[src/rtl/riscv_pkg.sv]
// Shared definitions for the write-back stage: load func3 encodings and FSM states.
package riscv_pkg;

  localparam logic [2:0] F3_LB  = 3'b000;
  localparam logic [2:0] F3_LH  = 3'b001;
  localparam logic [2:0] F3_LW  = 3'b010;
  localparam logic [2:0] F3_LD  = 3'b011;
  localparam logic [2:0] F3_LBU = 3'b100;
  localparam logic [2:0] F3_LHU = 3'b101;
  localparam logic [2:0] F3_LWU = 3'b110;

  typedef enum logic {
    ST_IDLE = 1'b0,
    ST_LOAD = 1'b1
  } wb_state_e;

endpackage

[src/rtl/riscv_wb_if.sv]
// Bundle of EX-unit results, load tracking/dmem response and register-file write outputs.
interface riscv_wb_if #(parameter int XLEN = 32) ();

  logic [4:0]      ex_rd;
  logic            alu_bubble;
  logic [XLEN-1:0] alu_r;
  logic            mul_bubble;
  logic [XLEN-1:0] mul_r;
  logic            div_bubble;
  logic [XLEN-1:0] div_r;
  logic            ld_req;
  logic [4:0]      ld_rd;
  logic [2:0]      ld_func3;
  logic [2:0]      ld_addr;
  logic            dmem_ack;
  logic [XLEN-1:0] dmem_rdata;
  logic            wb_we;
  logic [4:0]      wb_dst;
  logic [XLEN-1:0] wb_r;
  logic            wb_stall;
  logic            wb_load_err;
  logic            wb_collide;

  modport slave (
    input  ex_rd, alu_bubble, alu_r, mul_bubble, mul_r, div_bubble, div_r,
    input  ld_req, ld_rd, ld_func3, ld_addr, dmem_ack, dmem_rdata,
    output wb_we, wb_dst, wb_r, wb_stall, wb_load_err, wb_collide
  );

  modport master (
    output ex_rd, alu_bubble, alu_r, mul_bubble, mul_r, div_bubble, div_r,
    output ld_req, ld_rd, ld_func3, ld_addr, dmem_ack, dmem_rdata,
    input  wb_we, wb_dst, wb_r, wb_stall, wb_load_err, wb_collide
  );

endinterface

[src/rtl/riscv_wb_ldfmt.sv]
// Combinational load formatter: byte-lane shift by address, then sign/zero extension.
// Used by riscv_wb only when RISCV_WB_LOAD_ALIGN_EN is defined.
module riscv_wb_ldfmt
  import riscv_pkg::*;
#(
  parameter int XLEN = 32
) (
  input  logic [2:0]      func3,
  input  logic [2:0]      addr,
  input  logic [XLEN-1:0] rdata,
  output logic [XLEN-1:0] data
);

  logic [5:0]      sh;
  logic [XLEN-1:0] s;

  // Only the lane bits that exist in an XLEN-wide word take part in the shift.
  always_comb begin
    sh = {addr, 3'b000} & ((XLEN == 64) ? 6'h38 : 6'h18);
    s  = rdata >> sh;
    case (func3)
      F3_LB:   data = XLEN'($signed(s[7:0]));
      F3_LH:   data = XLEN'($signed(s[15:0]));
      F3_LW:   data = XLEN'($signed(s[31:0]));
      F3_LBU:  data = XLEN'(s[7:0]);
      F3_LHU:  data = XLEN'(s[15:0]);
      F3_LWU:  data = XLEN'(s[31:0]);
      default: data = s;
    endcase
  end

endmodule

[src/rtl/riscv_wb.sv]
// Write-back stage: unit result select, outstanding-load FSM with timeout, one-entry pending buffer.
// Optional RISCV_WB_LOAD_ALIGN_EN formats load data here instead of in the LSU.
module riscv_wb
  import riscv_pkg::*;
#(
  parameter int XLEN         = 32,
  parameter int LOAD_TIMEOUT = 15
) (
  input logic       clk,
  input logic       rst,
  riscv_wb_if.slave bus
);

  wb_state_e       state_q, state_d;
  logic [3:0]      cnt_q, cnt_d;
  logic [4:0]      ld_rd_q, ld_rd_d;
  logic            pend_valid_q, pend_valid_d;
  logic [4:0]      pend_rd_q, pend_rd_d;
  logic [XLEN-1:0] pend_r_q, pend_r_d;
  logic            wb_we_q, wb_we_d;
  logic [4:0]      wb_dst_q, wb_dst_d;
  logic [XLEN-1:0] wb_r_q, wb_r_d;
  logic            wb_stall_q, wb_stall_d;
  logic            wb_load_err_q, wb_load_err_d;
  logic            wb_collide_q, wb_collide_d;

  logic            mul_v, div_v, alu_v, unit_v, multi;
  logic [XLEN-1:0] unit_r, ld_data;

`ifdef RISCV_WB_LOAD_ALIGN_EN
  logic [2:0] ld_func3_q, ld_func3_d;
  logic [2:0] ld_addr_q, ld_addr_d;

  riscv_wb_ldfmt #(.XLEN(XLEN)) u_ldfmt (
    .func3 (ld_func3_q),
    .addr  (ld_addr_q),
    .rdata (bus.dmem_rdata),
    .data  (ld_data)
  );
`else
  assign ld_data = bus.dmem_rdata;
`endif

  always_comb begin
    mul_v  = ~bus.mul_bubble;
    div_v  = ~bus.div_bubble;
    alu_v  = ~bus.alu_bubble;
    unit_v = mul_v | div_v | alu_v;
    multi  = (mul_v & div_v) | (mul_v & alu_v) | (div_v & alu_v);
    unit_r = mul_v ? bus.mul_r : (div_v ? bus.div_r : bus.alu_r);
  end

  always_comb begin
    state_d       = state_q;
    cnt_d         = cnt_q;
    ld_rd_d       = ld_rd_q;
    pend_valid_d  = pend_valid_q;
    pend_rd_d     = pend_rd_q;
    pend_r_d      = pend_r_q;
    wb_we_d       = 1'b0;
    wb_dst_d      = wb_dst_q;
    wb_r_d        = wb_r_q;
    wb_stall_d    = wb_stall_q;
    wb_load_err_d = 1'b0;
    wb_collide_d  = wb_collide_q | multi;
`ifdef RISCV_WB_LOAD_ALIGN_EN
    ld_func3_d    = ld_func3_q;
    ld_addr_d     = ld_addr_q;
`endif
    case (state_q)
      ST_IDLE: begin
        // A fresh unit result wins the write port; a held result waits one more cycle.
        if (unit_v) begin
          wb_we_d  = (bus.ex_rd != 5'd0);
          wb_dst_d = bus.ex_rd;
          wb_r_d   = unit_r;
        end else if (pend_valid_q) begin
          wb_we_d      = (pend_rd_q != 5'd0);
          wb_dst_d     = pend_rd_q;
          wb_r_d       = pend_r_q;
          pend_valid_d = 1'b0;
        end
        wb_stall_d = bus.ld_req | (pend_valid_q & unit_v);
        if (bus.ld_req) begin
          state_d = ST_LOAD;
          cnt_d   = 4'd0;
          ld_rd_d = bus.ld_rd;
`ifdef RISCV_WB_LOAD_ALIGN_EN
          ld_func3_d = bus.ld_func3;
          ld_addr_d  = bus.ld_addr;
`endif
        end
      end
      ST_LOAD: begin
        if (unit_v) begin
          pend_valid_d = 1'b1;
          pend_rd_d    = bus.ex_rd;
          pend_r_d     = unit_r;
          if (pend_valid_q) wb_collide_d = 1'b1;
        end
        if (bus.dmem_ack) begin
          wb_we_d    = (ld_rd_q != 5'd0);
          wb_dst_d   = ld_rd_q;
          wb_r_d     = ld_data;
          wb_stall_d = 1'b0;
          state_d    = ST_IDLE;
        end else if (cnt_q == 4'(LOAD_TIMEOUT)) begin
          wb_load_err_d = 1'b1;
          wb_stall_d    = 1'b0;
          state_d       = ST_IDLE;
        end else begin
          cnt_d = cnt_q + 4'd1;
        end
      end
      default: state_d = ST_IDLE;
    endcase
  end

  always_ff @(posedge clk or posedge rst) begin
    if (rst) begin
      state_q       <= ST_IDLE;
      cnt_q         <= 4'd0;
      ld_rd_q       <= 5'd0;
      pend_valid_q  <= 1'b0;
      pend_rd_q     <= 5'd0;
      pend_r_q      <= '0;
      wb_we_q       <= 1'b0;
      wb_dst_q      <= 5'd0;
      wb_r_q        <= '0;
      wb_stall_q    <= 1'b0;
      wb_load_err_q <= 1'b0;
      wb_collide_q  <= 1'b0;
`ifdef RISCV_WB_LOAD_ALIGN_EN
      ld_func3_q    <= 3'd0;
      ld_addr_q     <= 3'd0;
`endif
    end else begin
      state_q       <= state_d;
      cnt_q         <= cnt_d;
      ld_rd_q       <= ld_rd_d;
      pend_valid_q  <= pend_valid_d;
      pend_rd_q     <= pend_rd_d;
      pend_r_q      <= pend_r_d;
      wb_we_q       <= wb_we_d;
      wb_dst_q      <= wb_dst_d;
      wb_r_q        <= wb_r_d;
      wb_stall_q    <= wb_stall_d;
      wb_load_err_q <= wb_load_err_d;
      wb_collide_q  <= wb_collide_d;
`ifdef RISCV_WB_LOAD_ALIGN_EN
      ld_func3_q    <= ld_func3_d;
      ld_addr_q     <= ld_addr_d;
`endif
    end
  end

  assign bus.wb_we       = wb_we_q;
  assign bus.wb_dst      = wb_dst_q;
  assign bus.wb_r        = wb_r_q;
  assign bus.wb_stall    = wb_stall_q;
  assign bus.wb_load_err = wb_load_err_q;
  assign bus.wb_collide  = wb_collide_q;

endmodule

[src/flat_wrapper.sv]
// flat-port wrapper written by rule: the top's interface ports become plain ports
module riscv_wb_flat import riscv_pkg::*;
#(
  parameter int XLEN         = 32,
  parameter int LOAD_TIMEOUT = 15
)
  (clk, rst, bus_ex_rd, bus_alu_bubble, bus_alu_r, bus_mul_bubble, bus_mul_r, bus_div_bubble, bus_div_r, bus_ld_req, bus_ld_rd, bus_ld_func3, bus_ld_addr, bus_dmem_ack, bus_dmem_rdata, bus_wb_we, bus_wb_dst, bus_wb_r, bus_wb_stall, bus_wb_load_err, bus_wb_collide);
  riscv_wb_if #(.XLEN(XLEN)) bus_i ();
  input logic clk;
  input logic rst;
  input wire logic [$bits(bus_i.ex_rd)-1:0] bus_ex_rd;
  input wire logic [$bits(bus_i.alu_bubble)-1:0] bus_alu_bubble;
  input wire logic [$bits(bus_i.alu_r)-1:0] bus_alu_r;
  input wire logic [$bits(bus_i.mul_bubble)-1:0] bus_mul_bubble;
  input wire logic [$bits(bus_i.mul_r)-1:0] bus_mul_r;
  input wire logic [$bits(bus_i.div_bubble)-1:0] bus_div_bubble;
  input wire logic [$bits(bus_i.div_r)-1:0] bus_div_r;
  input wire logic [$bits(bus_i.ld_req)-1:0] bus_ld_req;
  input wire logic [$bits(bus_i.ld_rd)-1:0] bus_ld_rd;
  input wire logic [$bits(bus_i.ld_func3)-1:0] bus_ld_func3;
  input wire logic [$bits(bus_i.ld_addr)-1:0] bus_ld_addr;
  input wire logic [$bits(bus_i.dmem_ack)-1:0] bus_dmem_ack;
  input wire logic [$bits(bus_i.dmem_rdata)-1:0] bus_dmem_rdata;
  output wire logic [$bits(bus_i.wb_we)-1:0] bus_wb_we;
  output wire logic [$bits(bus_i.wb_dst)-1:0] bus_wb_dst;
  output wire logic [$bits(bus_i.wb_r)-1:0] bus_wb_r;
  output wire logic [$bits(bus_i.wb_stall)-1:0] bus_wb_stall;
  output wire logic [$bits(bus_i.wb_load_err)-1:0] bus_wb_load_err;
  output wire logic [$bits(bus_i.wb_collide)-1:0] bus_wb_collide;
  assign bus_i.ex_rd = bus_ex_rd;
  assign bus_i.alu_bubble = bus_alu_bubble;
  assign bus_i.alu_r = bus_alu_r;
  assign bus_i.mul_bubble = bus_mul_bubble;
  assign bus_i.mul_r = bus_mul_r;
  assign bus_i.div_bubble = bus_div_bubble;
  assign bus_i.div_r = bus_div_r;
  assign bus_i.ld_req = bus_ld_req;
  assign bus_i.ld_rd = bus_ld_rd;
  assign bus_i.ld_func3 = bus_ld_func3;
  assign bus_i.ld_addr = bus_ld_addr;
  assign bus_i.dmem_ack = bus_dmem_ack;
  assign bus_i.dmem_rdata = bus_dmem_rdata;
  assign bus_wb_we = bus_i.wb_we;
  assign bus_wb_dst = bus_i.wb_dst;
  assign bus_wb_r = bus_i.wb_r;
  assign bus_wb_stall = bus_i.wb_stall;
  assign bus_wb_load_err = bus_i.wb_load_err;
  assign bus_wb_collide = bus_i.wb_collide;
  riscv_wb #(.XLEN(XLEN), .LOAD_TIMEOUT(LOAD_TIMEOUT)) u_core (.clk(clk), .rst(rst), .bus(bus_i));
endmodule
[config.mk]
export PLATFORM = ihp-sg13g2
export DESIGN_NAME = riscv_wb_flat
export DESIGN_NICKNAME = d
export VERILOG_FILES = /design/src/rtl/riscv_pkg.sv /design/src/rtl/riscv_wb_if.sv /design/src/rtl/riscv_wb_ldfmt.sv /design/src/rtl/riscv_wb.sv /design/src/flat_wrapper.sv
export SDC_FILE = /design/constraint.sdc
export NUM_CORES = 1
export LEC_CHECK = 0
export ABC_AREA = 1
export BUFFER_PORTS_ARGS = -buffer_cell sg13g2_buf_2
export CAP_MARGIN = 20
export CORE_UTILIZATION = 48
export DETAILED_ROUTE_END_ITERATION = 8
export GPL_TIMING_DRIVEN = 0
export HOLD_SLACK_MARGIN = 0.06
export PLACE_DENSITY_LB_ADDON = 0.08
export SETUP_SLACK_MARGIN = 0.4
export SLEW_MARGIN = 20
export SYNTH_ARGS = -nofsm -noshare
export SYNTH_HDL_FRONTEND = slang
export SYNTH_SLANG_ARGS = --single-unit
[constraint.sdc]
create_clock -name clk -period 1.99 [get_ports clk]
set_clock_uncertainty 0.1 [all_clocks]
set_input_delay 0.199 -clock clk [delete_from_list [all_inputs] [get_ports clk]]
set_output_delay 0.199 -clock clk [all_outputs]
set_load 0.02 [all_outputs]
[ihp-sg13g2_excerpts/config.mk]
# Some lines of ihp-sg13g2/config.mk
# The design's config.mk overrides what is set with ?=.
export DONT_USE_CELLS += \
sg13g2_lgcp_1 \
sg13g2_sighold \
sg13g2_slgcp_1 \
sg13g2_dfrbp_2
export IO_PLACER_V ?= Metal2
export IO_PLACER_H ?= Metal3
export MIN_ROUTING_LAYER    ?= Metal2
export MAX_ROUTING_LAYER    ?= Metal5
[ihp-sg13g2_excerpts/tech.lef]
# Some lines of ihp-sg13g2/lef/sg13g2_tech.lef
LAYER Metal1
  TYPE ROUTING ;
  DIRECTION HORIZONTAL ;
  PITCH 0.42 ;
  WIDTH 0.16 ;
END Metal1
LAYER Metal2
  TYPE ROUTING ;
  DIRECTION VERTICAL ;
  PITCH 0.48 ;
  WIDTH 0.20 ;
END Metal2
LAYER Metal3
  TYPE ROUTING ;
  DIRECTION HORIZONTAL ;
  PITCH 0.42 ;
  WIDTH 0.20 ;
END Metal3
LAYER Metal4
  TYPE ROUTING ;
  DIRECTION VERTICAL ;
  PITCH 0.48 ;
  WIDTH 0.20 ;
END Metal4
LAYER Metal5
  TYPE ROUTING ;
  DIRECTION HORIZONTAL ;
  PITCH 0.42 ;
  WIDTH 0.20 ;
END Metal5
# Some lines of ihp-sg13g2/lef/sg13g2_stdcell.lef
SITE CoreSite
  CLASS CORE ;
  SIZE 0.48 BY 3.78 ;
END CoreSite
[ihp-sg13g2_excerpts/setRC.tcl]
# Some lines of ihp-sg13g2/setRC.tcl
# kohm/um and pF/um, for estimates until the routed wires are extracted.
set_layer_rc -layer Metal2 -resistance 2.53519E-03 -capacitance 1.69121E-04
set_layer_rc -layer Metal3 -resistance 1.54329E-03 -capacitance 1.82832E-04
set_layer_rc -layer Metal4 -resistance 6.31424E-04 -capacitance 1.66454E-04
set_layer_rc -layer Metal5 -resistance 6.84051E-04 -capacitance 8.57431E-05
set_wire_rc -signal -resistance 2.07259E-03 -capacitance 1.73072E-04
set_wire_rc -clock -resistance 2.48603E-03 -capacitance 1.44812E-04
[ihp-sg13g2_excerpts/cells.lib]
/* Parts of the Liberty data used for synthesis and timing (excerpt, values as in the source). It
   holds, for a selection of cell families, the type with the most instances after synthesis (run
   1). Some cells of the worst setup path after synthesis (run 1) are included. Delay tables are
   given for some arcs of that path. The other tables are samples, cut to their first index points.
   Other cells, attributes and tables are omitted. */
/* ihp-sg13g2/lib/sg13g2_stdcell_typ_1p20V_25C.lib */
library (sg13g2_stdcell_typ_1p20V_25C) {
  delay_model : table_lookup;
  capacitive_load_unit (1,pf);
  leakage_power_unit : "1pW";
  time_unit : "1ns";
  voltage_unit : "1V";
  nom_temperature : 25;
  nom_voltage : 1.2;
  operating_conditions (sg13g2_stdcell_typ_1p20V_25C) {
    process : 1;
    temperature : 25;
    voltage : 1.2;
  }
  lu_table_template (TIMING_DELAY_7x7ds1) {
    variable_1 : input_net_transition;
    variable_2 : total_output_net_capacitance;
  }
  power_lut_template (passive_POWER_7x1ds1) {
    variable_1 : input_transition_time;
  }
  cell (sg13g2_a21oi_2) {
    area : 14.5152;
    pin (Y) {
      direction : "output";
      function : "!((A1*A2)+B1)";
      timing () {
        related_pin : "A1";
        timing_sense : negative_unate;
        timing_type : combinational;
        cell_fall (TIMING_DELAY_7x7ds1) {
          index_1 ("0.0186, 0.0966, 0.174, 0.3294, 0.6408, 1.263, 2.5074");
          index_2 ("0.001, 0.0468, 0.078, 0.1296, 0.216, 0.36, 0.6");
          values ( \
            "0.0360945, 0.133629, 0.197825, 0.303535, 0.480483, 0.774502, 1.26474", \
            "0.0637239, 0.17566, 0.240317, 0.346135, 0.522742, 0.817585, 1.30751", \
            "0.0806653, 0.212489, 0.280869, 0.38807, 0.564745, 0.85905, 1.34941", \
            "0.103948, 0.270867, 0.350547, 0.467041, 0.647822, 0.942339, 1.43191", \
            "0.136403, 0.357858, 0.45845, 0.598073, 0.801582, 1.10925, 1.60085", \
            "0.179835, 0.48178, 0.614215, 0.795996, 1.04603, 1.40259, 1.93011", \
            "0.237309, 0.647697, 0.831107, 1.07427, 1.40553, 1.85557, 2.48591" \
          );
        }
      }
    }
    pin (A1) {
      direction : "input";
      capacitance : 0.00581304;
      rise_capacitance : 0.00575811;
      fall_capacitance : 0.00586796;
    }
    pin (A2) {
      direction : "input";
      capacitance : 0.00608028;
      rise_capacitance : 0.00617136;
      fall_capacitance : 0.0059892;
    }
    pin (B1) {
      direction : "input";
      capacitance : 0.00564011;
      rise_capacitance : 0.00578165;
      fall_capacitance : 0.00549856;
    }
  }
  cell (sg13g2_dfrbpq_1) {
    area : 48.9888;
    cell_leakage_power : 510.516;
    pin (Q) {
      direction : "output";
      function : "IQ";
    }
    pin (CLK) {
      direction : "input";
      capacitance : 0.00276968;
      rise_capacitance : 0.00296935;
      fall_capacitance : 0.00253673;
      internal_power () {
        rise_power (passive_POWER_7x1ds1) {
          index_1 ("0.0186, 0.0966");
          values ( \
            "0.0110468, 0.0106605" \
          );
        }
      }
    }
    pin (D) {
      direction : "input";
      capacitance : 0.00141962;
      rise_capacitance : 0.00140953;
      fall_capacitance : 0.00142972;
    }
    pin (RESET_B) {
      direction : "input";
      capacitance : 0.00508666;
      rise_capacitance : 0.00509659;
      fall_capacitance : 0.00507838;
    }
    ff (IQ,IQN) {
      clear : "RESET_B'";
      clocked_on : "CLK";
      next_state : "D";
    }
  }
  cell (sg13g2_inv_1) {
    area : 5.4432;
    cell_leakage_power : 63.0032;
    pin (Y) {
      direction : "output";
      function : "!(A)";
    }
    pin (A) {
      direction : "input";
      capacitance : 0.00286745;
      rise_capacitance : 0.0029192;
      fall_capacitance : 0.00281571;
    }
  }
  cell (sg13g2_nand2_1) {
    area : 7.2576;
    cell_leakage_power : 81.2456;
    pin (Y) {
      direction : "output";
      function : "!(A*B)";
    }
    pin (A) {
      direction : "input";
      capacitance : 0.00288593;
      rise_capacitance : 0.00292764;
      fall_capacitance : 0.00284422;
    }
    pin (B) {
      direction : "input";
      capacitance : 0.00297812;
      rise_capacitance : 0.00309603;
      fall_capacitance : 0.0028602;
    }
  }
  cell (sg13g2_nand3_1) {
    area : 9.072;
    pin (Y) {
      direction : "output";
      function : "!(A*B*C)";
      timing () {
        related_pin : "B";
        timing_sense : negative_unate;
        timing_type : combinational;
        cell_fall (TIMING_DELAY_7x7ds1) {
          index_1 ("0.0186, 0.0966, 0.174, 0.3294, 0.6408, 1.263, 2.5074");
          index_2 ("0.001, 0.0234, 0.039, 0.0648, 0.108, 0.18, 0.3");
          values ( \
            "0.0533148, 0.188643, 0.281644, 0.435409, 0.692412, 1.12095, 1.83511", \
            "0.0793009, 0.223065, 0.316535, 0.470481, 0.727995, 1.15692, 1.87092", \
            "0.0964369, 0.254611, 0.349713, 0.504202, 0.761771, 1.19054, 1.9057", \
            "0.119542, 0.308527, 0.411013, 0.569884, 0.82877, 1.25777, 1.97299", \
            "0.151558, 0.395689, 0.514605, 0.689952, 0.960926, 1.39386, 2.10871", \
            "0.19783, 0.52577, 0.675432, 0.886294, 1.19177, 1.65365, 2.38264", \
            "0.268195, 0.709684, 0.911292, 1.18024, 1.55747, 2.09096, 2.88425" \
          );
        }
      }
    }
    pin (A) {
      direction : "input";
      capacitance : 0.00287977;
      rise_capacitance : 0.00291574;
      fall_capacitance : 0.0028438;
    }
    pin (B) {
      direction : "input";
      capacitance : 0.00300949;
      rise_capacitance : 0.00311491;
      fall_capacitance : 0.00290407;
    }
    pin (C) {
      direction : "input";
      capacitance : 0.00297917;
      rise_capacitance : 0.00310025;
      fall_capacitance : 0.00285809;
    }
  }
  cell (sg13g2_nor3_1) {
    area : 9.072;
    cell_leakage_power : 95.0841;
    pin (Y) {
      direction : "output";
      function : "!(A+B+C)";
    }
    pin (A) {
      direction : "input";
      capacitance : 0.00301098;
      rise_capacitance : 0.00297013;
      fall_capacitance : 0.00305182;
    }
    pin (B) {
      direction : "input";
      capacitance : 0.00302226;
      rise_capacitance : 0.00301265;
      fall_capacitance : 0.00303188;
    }
    pin (C) {
      direction : "input";
      capacitance : 0.00289876;
      rise_capacitance : 0.00297618;
      fall_capacitance : 0.00282134;
    }
  }
}
**Word level (Yosys, flattened, before mapping)**

Cells that the tools add are included.

- Register bits: 89
- Latch bits: 0
- RAM bits: 0
- ROM bits: 0
- Input port bits: 151
- Output and inout port bits: 41
- Logic and storage cells: 78
- Memories kept: 0

- Add/subtract/negate cells: 1
- $mul: 0
- Div/mod/pow operators: 0
- Magnitude comparators: 0
- Equal/unequal tests: 9
- Shift operators: 0
- Mux-type cells: 34
- Bitwise logic cells: 14
- Reduce and logical (&&, ||, !) cells: 8

Operator list:

| kind | number |
|---|---|
| 2-to-1 mux 32 bit | 5 |
| one-hot mux 32 bit (2 select lines) | 1 |
| 2-to-1 mux 1 bit | 16 |
| 2-to-1 mux 5 bit | 3 |
| nonzero test 5 bit | 3 |
| 2-to-1 mux 4 bit | 3 |
| != test 2 bit, second input constant | 6 |
| one-hot mux 5 bit (2 select lines) | 1 |
| one-hot mux 1 bit (2 select lines) | 4 |
| one-hot mux 4 bit (2 select lines) | 1 |
| AND reduction 2 bit | 4 |
| bitwise OR 1 bit | 6 |
| adder 4 x 1 -> 4 bit, second input constant | 1 |
| bitwise AND 1 bit | 4 |
| == test 4 bit, second input constant | 1 |
| NOT 1 bit | 4 |
| != test 3 x 1 -> 1 bit, second input constant | 1 |
| != test 3 bit, second input constant | 1 |
| AND reduction 3 bit | 1 |

**Depth between registers and ports, before layout**

Gate-level depths: netlist (run 1).

- Depth after elaboration: 8
- Mapped depth: 10

**Least setup slack after synthesis (run 1)**

OpenSTA, ideal clock, no wires.

- Path kind: input port to flip-flop
- From: input port bus_mul_bubble
- To: register u_core.wb_dst_q[0], in the netlist u_core.bus.wb_dst[0]
- Arrival: 0.876 ns
- Required time: 1.771 ns
- Setup slack: 0.895 ns
- Stages on the path: 8
- Buffers on the path: 3
- Cells stage by stage: buf_8 nand3_1 nor2_2 a21oi_2 buf_4 buf_4 nand2_1 nand2_1

- Longest elaborated chain between the ends: 5
- Elaborated cells between the ends (all ways): 7

RTL lines:

| what | line | text |
|---|---|---|
| start, declared | flat_wrapper.sv:14 | `input wire logic [$bits(bus_i.mul_bubble)-1:0] bus_mul_bubble;` |
| NOT 1 bit * | riscv_wb.sv:45 | `mul_v = ~bus.mul_bubble;` |
| bitwise OR 1 bit * (2 in series) | riscv_wb.sv:48 | `unit_v = mul_v \| div_v \| alu_v;` |
| 2-to-1 mux 5 bit or != test 3 x 1 -> 1 bit (tied branches) | n/a |  |
| one-hot mux 5 bit (2 select lines) or AND reduction 2 bit (tied branches) | n/a |  |
| end signal, assigned | riscv_wb.sv:145 | `wb_dst_q <= wb_dst_d;` |
| end, declared | riscv_wb.sv:21 | `logic [4:0] wb_dst_q, wb_dst_d;` |

Mark *: on every way between the ends. The rest lies on a longest branch, timed or not.
A chain may end at the register's enable or synchronous reset.

**Worst setup path after layout (run 1)**

- From: register u_core.state_q
- To: register u_core.wb_r_q[6], in the netlist u_core.bus.wb_r[6]

- Longest elaborated chain between the ends: 3
- Elaborated cells between the ends (all ways): 5

RTL lines:

| what | line | text |
|---|---|---|
| start, declared | riscv_wb.sv:14 | `wb_state_e state_q, state_d;` |
| start signal, assigned | riscv_wb.sv:138 | `state_q <= state_d;` |
| NOT 1 bit (no source line) | n/a |  |
| != test 3 x 1 -> 1 bit (no source line) | n/a |  |
| AND reduction 2 bit (no source line) | n/a |  |
| end signal, assigned | riscv_wb.sv:146 | `wb_r_q <= wb_r_d;` |
| end, declared | riscv_wb.sv:22 | `logic [XLEN-1:0] wb_r_q, wb_r_d;` |

Parallel ways exist; a longest one is shown, timed or not.

**Cells and area after synthesis (run 1), for the excerpt's cell types**

Cells by type:

| library cell | number | total area (um2) |
|---|---|---|
| nand2_1 | 262 | 1,901.5 |
| nand3_1 | 114 | 1,034.2 |
| dfrbpq_1 | 89 | 4,360.0 |
| inv_1 | 45 | 244.9 |
| nor3_1 | 34 | 308.4 |
| a21oi_2 | 1 | 14.5 |
| types not in the excerpt (17) | 184 | 1,738.2 |
| total | 729 | 9,601.8 |

**Cell delays on the worst setup path before layout (run 1)**

OpenSTA, ideal clock, no wires.

- Path kind: input port to flip-flop
- Input arrival: 0.1990 ns

Arc by arc:

| library cell | arc | edge in and out | input transition (ns) | fanout | load capacitance (pF) | arc delay (ns) |
|---|---|---|---|---|---|---|
| buf_8 | A -> X | rise -> rise | 0.0000 | 8 | 0.0222 | 0.0551 |
| nand3_1 | B -> Y | rise -> fall | 0.0237 | 2 | 0.0080 | 0.0977 |
| nor2_2 | B -> Y | fall -> rise | 0.0902 | 8 | 0.0265 | 0.1396 |
| a21oi_2 | A1 -> Y | rise -> fall | 0.1313 | 2 | 0.0146 | 0.1071 |
| buf_4 | A -> X | fall -> fall | 0.0784 | 10 | 0.0307 | 0.1120 |
| buf_4 | A -> X | fall -> fall | 0.0396 | 10 | 0.0286 | 0.0917 |
| nand2_1 | B -> Y | fall -> rise | 0.0371 | 1 | 0.0029 | 0.0384 |
| nand2_1 | A -> Y | rise -> fall | 0.0290 | 1 | 0.0014 | 0.0350 |

- Arrival: 0.8756 ns
- Required time: 1.7710 ns
- Setup slack: 0.8954 ns

==> results of run 1 <==
[worst reg2reg max path, delay by kind of cell, from the launching register on]
kind | cells | stage delay, ns
buffers and inverters | 7 | 0.80
AND/OR/NAND/NOR | 3 | 0.22
AO/OA/AOI/OAI | 1 | 0.11
flip-flops | 1 | 0.17
[per-layer routing]
| metal | global-route usage, % | up-vias |
|---|---|---|
| Metal1 | - | 2952 |
| Metal2 | 30.1 | 2590 |
| Metal3 | 17.0 | 178 |
| Metal4 | 0.131 | 0 |
| Metal5 | 0 | - |
[per-stage QoR]
| step | instance area [um2] | power, uW |
|---|---|---|
| after CTS | 12700 | 6050 |
| final | 12700 | 6030 |
| after detailed placement | 11700 | 4240 |
| after global routing | 12700 | 6270 |
| after floorplan | 9600 | 3740 |
| after global placement | 11300 | 4160 |
[state kept, by name (all words and copies together), names as in the netlist, 4 cells and up]
signal	flops
u_core.ld_rd_q	5
u_core.pend_r_q	32
u_core.cnt_q	4
u_core.pend_rd_q	5
u_core.bus.wb_r	32
u_core.bus.wb_dst	5
[power groups by stage]
stage          registers, uW  logic (uW)  clock network (uW)
5_1_grt                 3080        1330                1860
6_report                3060        1190                1780
4_1_cts                 3060        1190                1800
2_1_floorplan           3150         586                   0
3_3_place_gp            3070        1090                   0
3_5_place_dp            3080        1170                   0
[cell usage after synthesis]
library cell  instances
nor3_1               34
dfrbpq_1             89
nor2b_1              33
buf_2                14
nor2_2                1
inv_4                 1
nand2b_1             32
mux2_1                6
nor2_1               13
o21ai_1              34
inv_1                45
a21o_1                1
nand3_1             114
a21oi_1              11
buf_4                 7
nand4_1               1
buf_8                 2
nand2_1             262
nand3b_1              1
nand2_2               2
a21oi_2               1
buf_1                24
inv_2                 1
[how the worst max path moves through the flow]
stage | from | cells after the start | endpoint | slack, ns
2_1_floorplan | rst | 1 | u_core.bus.wb_collide$_DFF_PP0_ | 0.71
3_3_place_gp | rst | 2 | u_core.bus.wb_r[0]$_DFFE_PP0P_ | 0.30
3_5_place_dp | u_core.state_q$_DFF_PP0_ | 11 | u_core.bus.wb_r[29]$_DFFE_PP0P_ | 0.19
4_1_cts | u_core.state_q$_DFF_PP0_ | 11 | u_core.bus.wb_r[30]$_DFFE_PP0P_ | 0.40
5_1_grt | u_core.state_q$_DFF_PP0_ | 11 | u_core.bus.wb_r[9]$_DFFE_PP0P_ | 0.40
6_report | u_core.state_q$_DFF_PP0_ | 11 | u_core.bus.wb_r[6]$_DFFE_PP0P_ | 0.48
[what timing repair did]
action	4_1_cts	5_1_grt
endpoints found under the setup margin	41	39
gates resized for setup	5	8
setup buffers	0	0
hold buffers	11	0
endpoints found under the hold margin	12	0
[cell type report]
type                       instances  area [um2]  share of cell area, %
inverter                          47         265                   2.09
multi-input combinational        546        4540                   35.7
buffer                            47         450                   3.55
timing repair buffer             253        2290                   18.1
clock buffer                      17         749                   5.91
clock inverter                     7        38.1                  0.300
sequential                        89        4360                   34.4
[kinds of logic after synthesis]
kind of cell    count (synthesis)  share of synthesized area (%)
compound gates                 47                           4.54
buf+inv                        94                           7.43
flops                          89                           45.4
mux                             6                           1.13
simple gates                  493                           41.5
[cells in the final DEF, fill, tap and decap left out]
cell type	instances
nand2_1	262
buf_2	206
nand3_1	114
dfrbpq_1	89
buf_1	73
inv_1	51
nor3_1	34
o21ai_1	34
nor2b_1	33
nand2b_1	32
buf_16	16
nor2_1	11
a21oi_1	11
dlygate4sd3_1	11
buf_4	8
mux2_1	6
buf_8	3
nor2_2	3
inv_2	2
nand2_2	2
a21oi_2	1
inv_4	1
nand3b_1	1
nand4_1	1
a21o_1	1
==> run metrics, run 1 <==
Least-Margin Pin Slew=0.246 ns; Final Cycle Share=75.8%; Warnings, synthesis=1; filler instances=1089; Seq/Total Area, Yosys=45.4%; synthesized area=9600 um2; Port-buffer cells=183; leakage=0.519 uW; CTS tree=built; Peak VDD IR=17500 uV; ANT nets after route=0; largest net degree at the start of global routing=17; die area=31100 um2; Global Route Usage Sum=11.5%; die width=176 um; Hold Path Depth=4; Clk Tree Root Cell=buf_8; sw frac=23.0%; Metal4 WL=966 um; CP max stage delay=0.17 ns; Die Y-Extent=176 um; Worst path most repeated cell=buf_4; Synth Instances=729; largest cells by area after synthesis=dfrbpq_1, nand2_1, nand3_1; vias in the first global route=5866; share of cells above drive strength 1=24.1%; 1st-pass router iterations=4; register bit total from synthesis=89; Layout area overhead=32.2%; status=finished, violations left; f_max=663 MHz; io pins=192; CTS Buffer Depth=2; synthesized area per cell=13.2 um2; Residual DRC=0; pins over their fanout limit=1; first-pass GRT wire length=40.2 mm; Fin. Hold Viols=0; final worst-path setup slack=0.483 ns; gpl congestion=0.527; power share of the clock group=29.5%; Critical Path Sink Type=register; Starting Density=48.6%; Synth top area share=45.4%; hold slack=0.0808 ns; RSZ-0062 raised after global routing=no; Reg power frac=50.7%; Pwr per Cell Area=475 nW/um2; Worst R2R End=u_core.bus.wb_r[6]$_DFFE_PP0P_; clock sinks=89; Avg WL per Cell=26.4 um; Worst R2R Path Depth=11; Netlist cell types=23; DRT iter0 DRCs=340; max-slew violations=0; grt ovf=0; reg2reg start=u_core.state_q$_DFF_PP0_; Via-to-Cell Ratio=5.69; Core Area=19700 um2; Final Util=64.3%; initial antenna violation count=0; Finished Layout Cells=1006; Gate power share=19.8%; CP max stage cell=dfrbpq_1; Tap Cells=0; H-tree Lvls=4; Hold Path Origin=bus_mul_r[25]; top sig layer=Metal4; Switch Pwr=1390 uW; Metal3 wire len=11.1 mm; Post-Route WL=26.5 mm; Net Count, Synth=880; critical path data required time=2.07 ns; CP Cell Sequence=buf_2 > inv_2 > buf_2 > nor2_2 > a21oi_2 > buf_4 > buf_4 > buf_4 > buf_1 > nand2_1 > nand2_1; num rows=37; Critical Path AT=1.59 ns; Worst-path clk slew=0.03 ns; Rel. slew slack=90.2%; via count=5720; setup_tns=0 ns; post-DP HPWL=22.0 mm; final setup vio count=0; Crit path buffers/inverters=7; crit-path max FO=8; Placement Setup Slack=0.186 ns; failing checks=fanout limit; Clk Latency, worst-skew pair=0.30 ns; cell count after placement=971; internal power=4640 uW; Crit Path Class=register to register; DRT Metal2 WL=14.5 mm; reg2reg setup slack=0.48 ns; Hold Crit Class=input pin to register; WHS Endpoint=u_core.pend_r_q[25]$_DFFE_PP0P_; Layout Nets=1152; n_diodes=0; crit start category=register; number of CTS-inserted buffers=17; Top delay family on crit path=buffers and inverters; maxcap violations=0; cell taking the most area after synthesis=dfrbpq_1; fin crit period=1.51 ns
No activity file was read; power rests on OpenSTA's default activity.
==> inputs of run 2 (changes only) <==
==> constraint.sdc (replaced) <==
create_clock -name clk -period 1.25 [get_ports clk]
set_clock_uncertainty 0.1 [all_clocks]
set_input_delay 0.125 -clock clk [delete_from_list [all_inputs] [get_ports clk]]
set_output_delay 0.125 -clock clk [all_outputs]
set_load 0.02 [all_outputs]
==> run 2 against run 1 <==
  * The flow still finishes with violations (fanout limit)
  * Wire length is 25% higher
  * Final cell count is 10% higher
  * First-iteration DRC count is 74% higher
  * Sequential power is 63% higher
  * Sequential share of layout area is 7.8 points lower
  * Critical path type unchanged
  * Critical endpoint is now u_core.bus.wb_r[19]$_DFFE_PP0P_
  * Largest power group unchanged
  * Highest routed layer unchanged
==> run metrics, run 2 (synthesized netlist as in run 1, its figures left out) <==
die width=176 um; hold slack=0.0562 ns; num rows=37; H-tree Lvls=4; gpl congestion=0.522; most frequent cells in the layout=nand2_1, buf_2, nand3_1; reg2reg start=u_core.state_q$_DFF_PP0_; Port-buffer cells=183; f_max=813 MHz; final setup vio count=0; Hold Path Depth=5; Worst R2R End=u_core.bus.wb_r[19]$_DFFE_PP0P_; RSZ-0062 raised after global routing=yes; Via-to-Cell Ratio=6.11; ANT nets after route=0; initial antenna violation count=0; Register Area=4410 um2; status=finished, violations left; Worst R2R Path Depth=11; grt ovf=0; most common library cell in the layout ignoring fill and taps=nand2_1; failing checks=fanout limit; Clk Latency, worst-skew pair=0.30 ns; largest net degree at the start of global routing=17; WHS Endpoint=u_core.pend_r_q[18]$_DFFE_PP0P_; Avg WL per Cell=30.0 um; multi-input gate area in the final layout=4870 um2; Layout area overhead=72.7%; Starting Density=48.6%; Worst path most repeated cell=buf_16; Crit path buffers/inverters=6; Hold Path Origin=bus_div_r[18]; max-slew violations=0; crit-path max FO=8; n_diodes=0; Die Y-Extent=176 um; maxcap violations=0; Critical Path AT=1.31 ns; Crit. path cell count=11; critical path data required time=1.33 ns; Critical Path Sink Type=register; vias in the first global route=6478; CP Cell Sequence=buf_8 > buf_16 > buf_16 > nor2_2 > buf_8 > buf_16 > buf_16 > nand3_1 > nand2_2 > nand2_2 > nand2_1; Pwr per Cell Area=676 nW/um2; Core Area=19700 um2; Global Route Usage Sum=13.1%; 1st-pass router iterations=4; leakage=0.408 uW; DRT iter0 DRCs=591; fin crit period=1.23 ns; Post-Route WL=33.3 mm; io pins=192; Peak VDD IR=21200 uV; Tap Cells=0; Final Cycle Share=98.4%; Hold Crit Class=input pin to register; pins over their fanout limit=1; Least-Margin Pin Slew=0.244 ns; number of CTS-inserted buffers=17; first-pass GRT wire length=45.9 mm; Crit Path Class=register to register; CTS Buffer Depth=2; share of cells above drive strength 1=37.7%; Layout Nets=1254; filler instances=687; Fin. Hold Viols=0; post-DP HPWL=21.5 mm; Top delay family on crit path=buffers and inverters; Residual DRC=0; reg2reg setup slack=0.02 ns; Clk Tree Root Cell=buf_8; CP max stage cell=dfrbpq_2; via count=6773; Worst-path clk slew=0.03 ns; crit start category=register; clock sinks=89; Rel. slew slack=90.3%; setup_tns=0 ns; CP max stage delay=0.18 ns; CTS tree=built; die area=31100 um2
-- run 2: power by group --
part	internal (uW)	switching [uW]	total, uW
clock network	1930	950	2880
logic	1880	1460	3340
registers	4730	263	4990
-- run 2: stage by stage --
stage | total power, uW | std cells | util [%] | instance area, um2 | worst slack [ns]
final | 11200 | 1108 | 84.0 | 16600 | 0.0197
after global routing | 11600 | 1108 | 84.0 | 16600 | -0.0384
after global placement | 6750 | 912 | 58.6 | 11600 | 0.0385
after floorplan | 6080 | 729 | - | 9910 | 0.230
after CTS | 10600 | 1095 | 79.1 | 15600 | 0.0783
after detailed placement | 6900 | 971 | 60.8 | 12000 | -0.534
-- run 2: how the worst max path moves through the flow --
stage / from / endpoint
2_1_floorplan: bus_mul_bubble / u_core.bus.wb_dst[0]$_DFFE_PP0P_
3_3_place_gp: bus_alu_bubble / u_core.bus.wb_r[30]$_DFFE_PP0P_
3_5_place_dp: u_core.state_q$_DFF_PP0_ / u_core.bus.wb_dst[1]$_DFFE_PP0P_
4_1_cts: u_core.state_q$_DFF_PP0_ / u_core.bus.wb_r[18]$_DFFE_PP0P_
5_1_grt: u_core.state_q$_DFF_PP0_ / u_core.bus.wb_r[2]$_DFFE_PP0P_
6_report: u_core.state_q$_DFF_PP0_ / u_core.bus.wb_r[19]$_DFFE_PP0P_
-- run 2: layer usage --
metal   global-route usage [%]  routed length, um
Metal2                    35.6              17800
Metal3                    17.8              12400
Metal4                    1.03               3180
Metal5                       0                  0
-- run 2: area by class of cell --
class	instances	share of cell area (%)
buffer	47	6.28
clock buffer	17	4.52
clock inverter	7	0.230
inverter	47	1.76
multi-input combinational	546	29.4
sequential	89	26.6
timing repair buffer	355	31.2
-- run 2: tightest hold or removal path, delay by kind of cell --
kind            cells  cell delay [ns]
simple gates        3             0.20
buf+inv             1             0.06
compound gates      1             0.04
-- run 2: timing repair --
action	CTS	global route
gates resized for setup	179	121
endpoints found under the hold margin	52	1
endpoints found under the setup margin	128	139
hold buffers	74	1
setup buffers	26	12
pin swaps	16	9
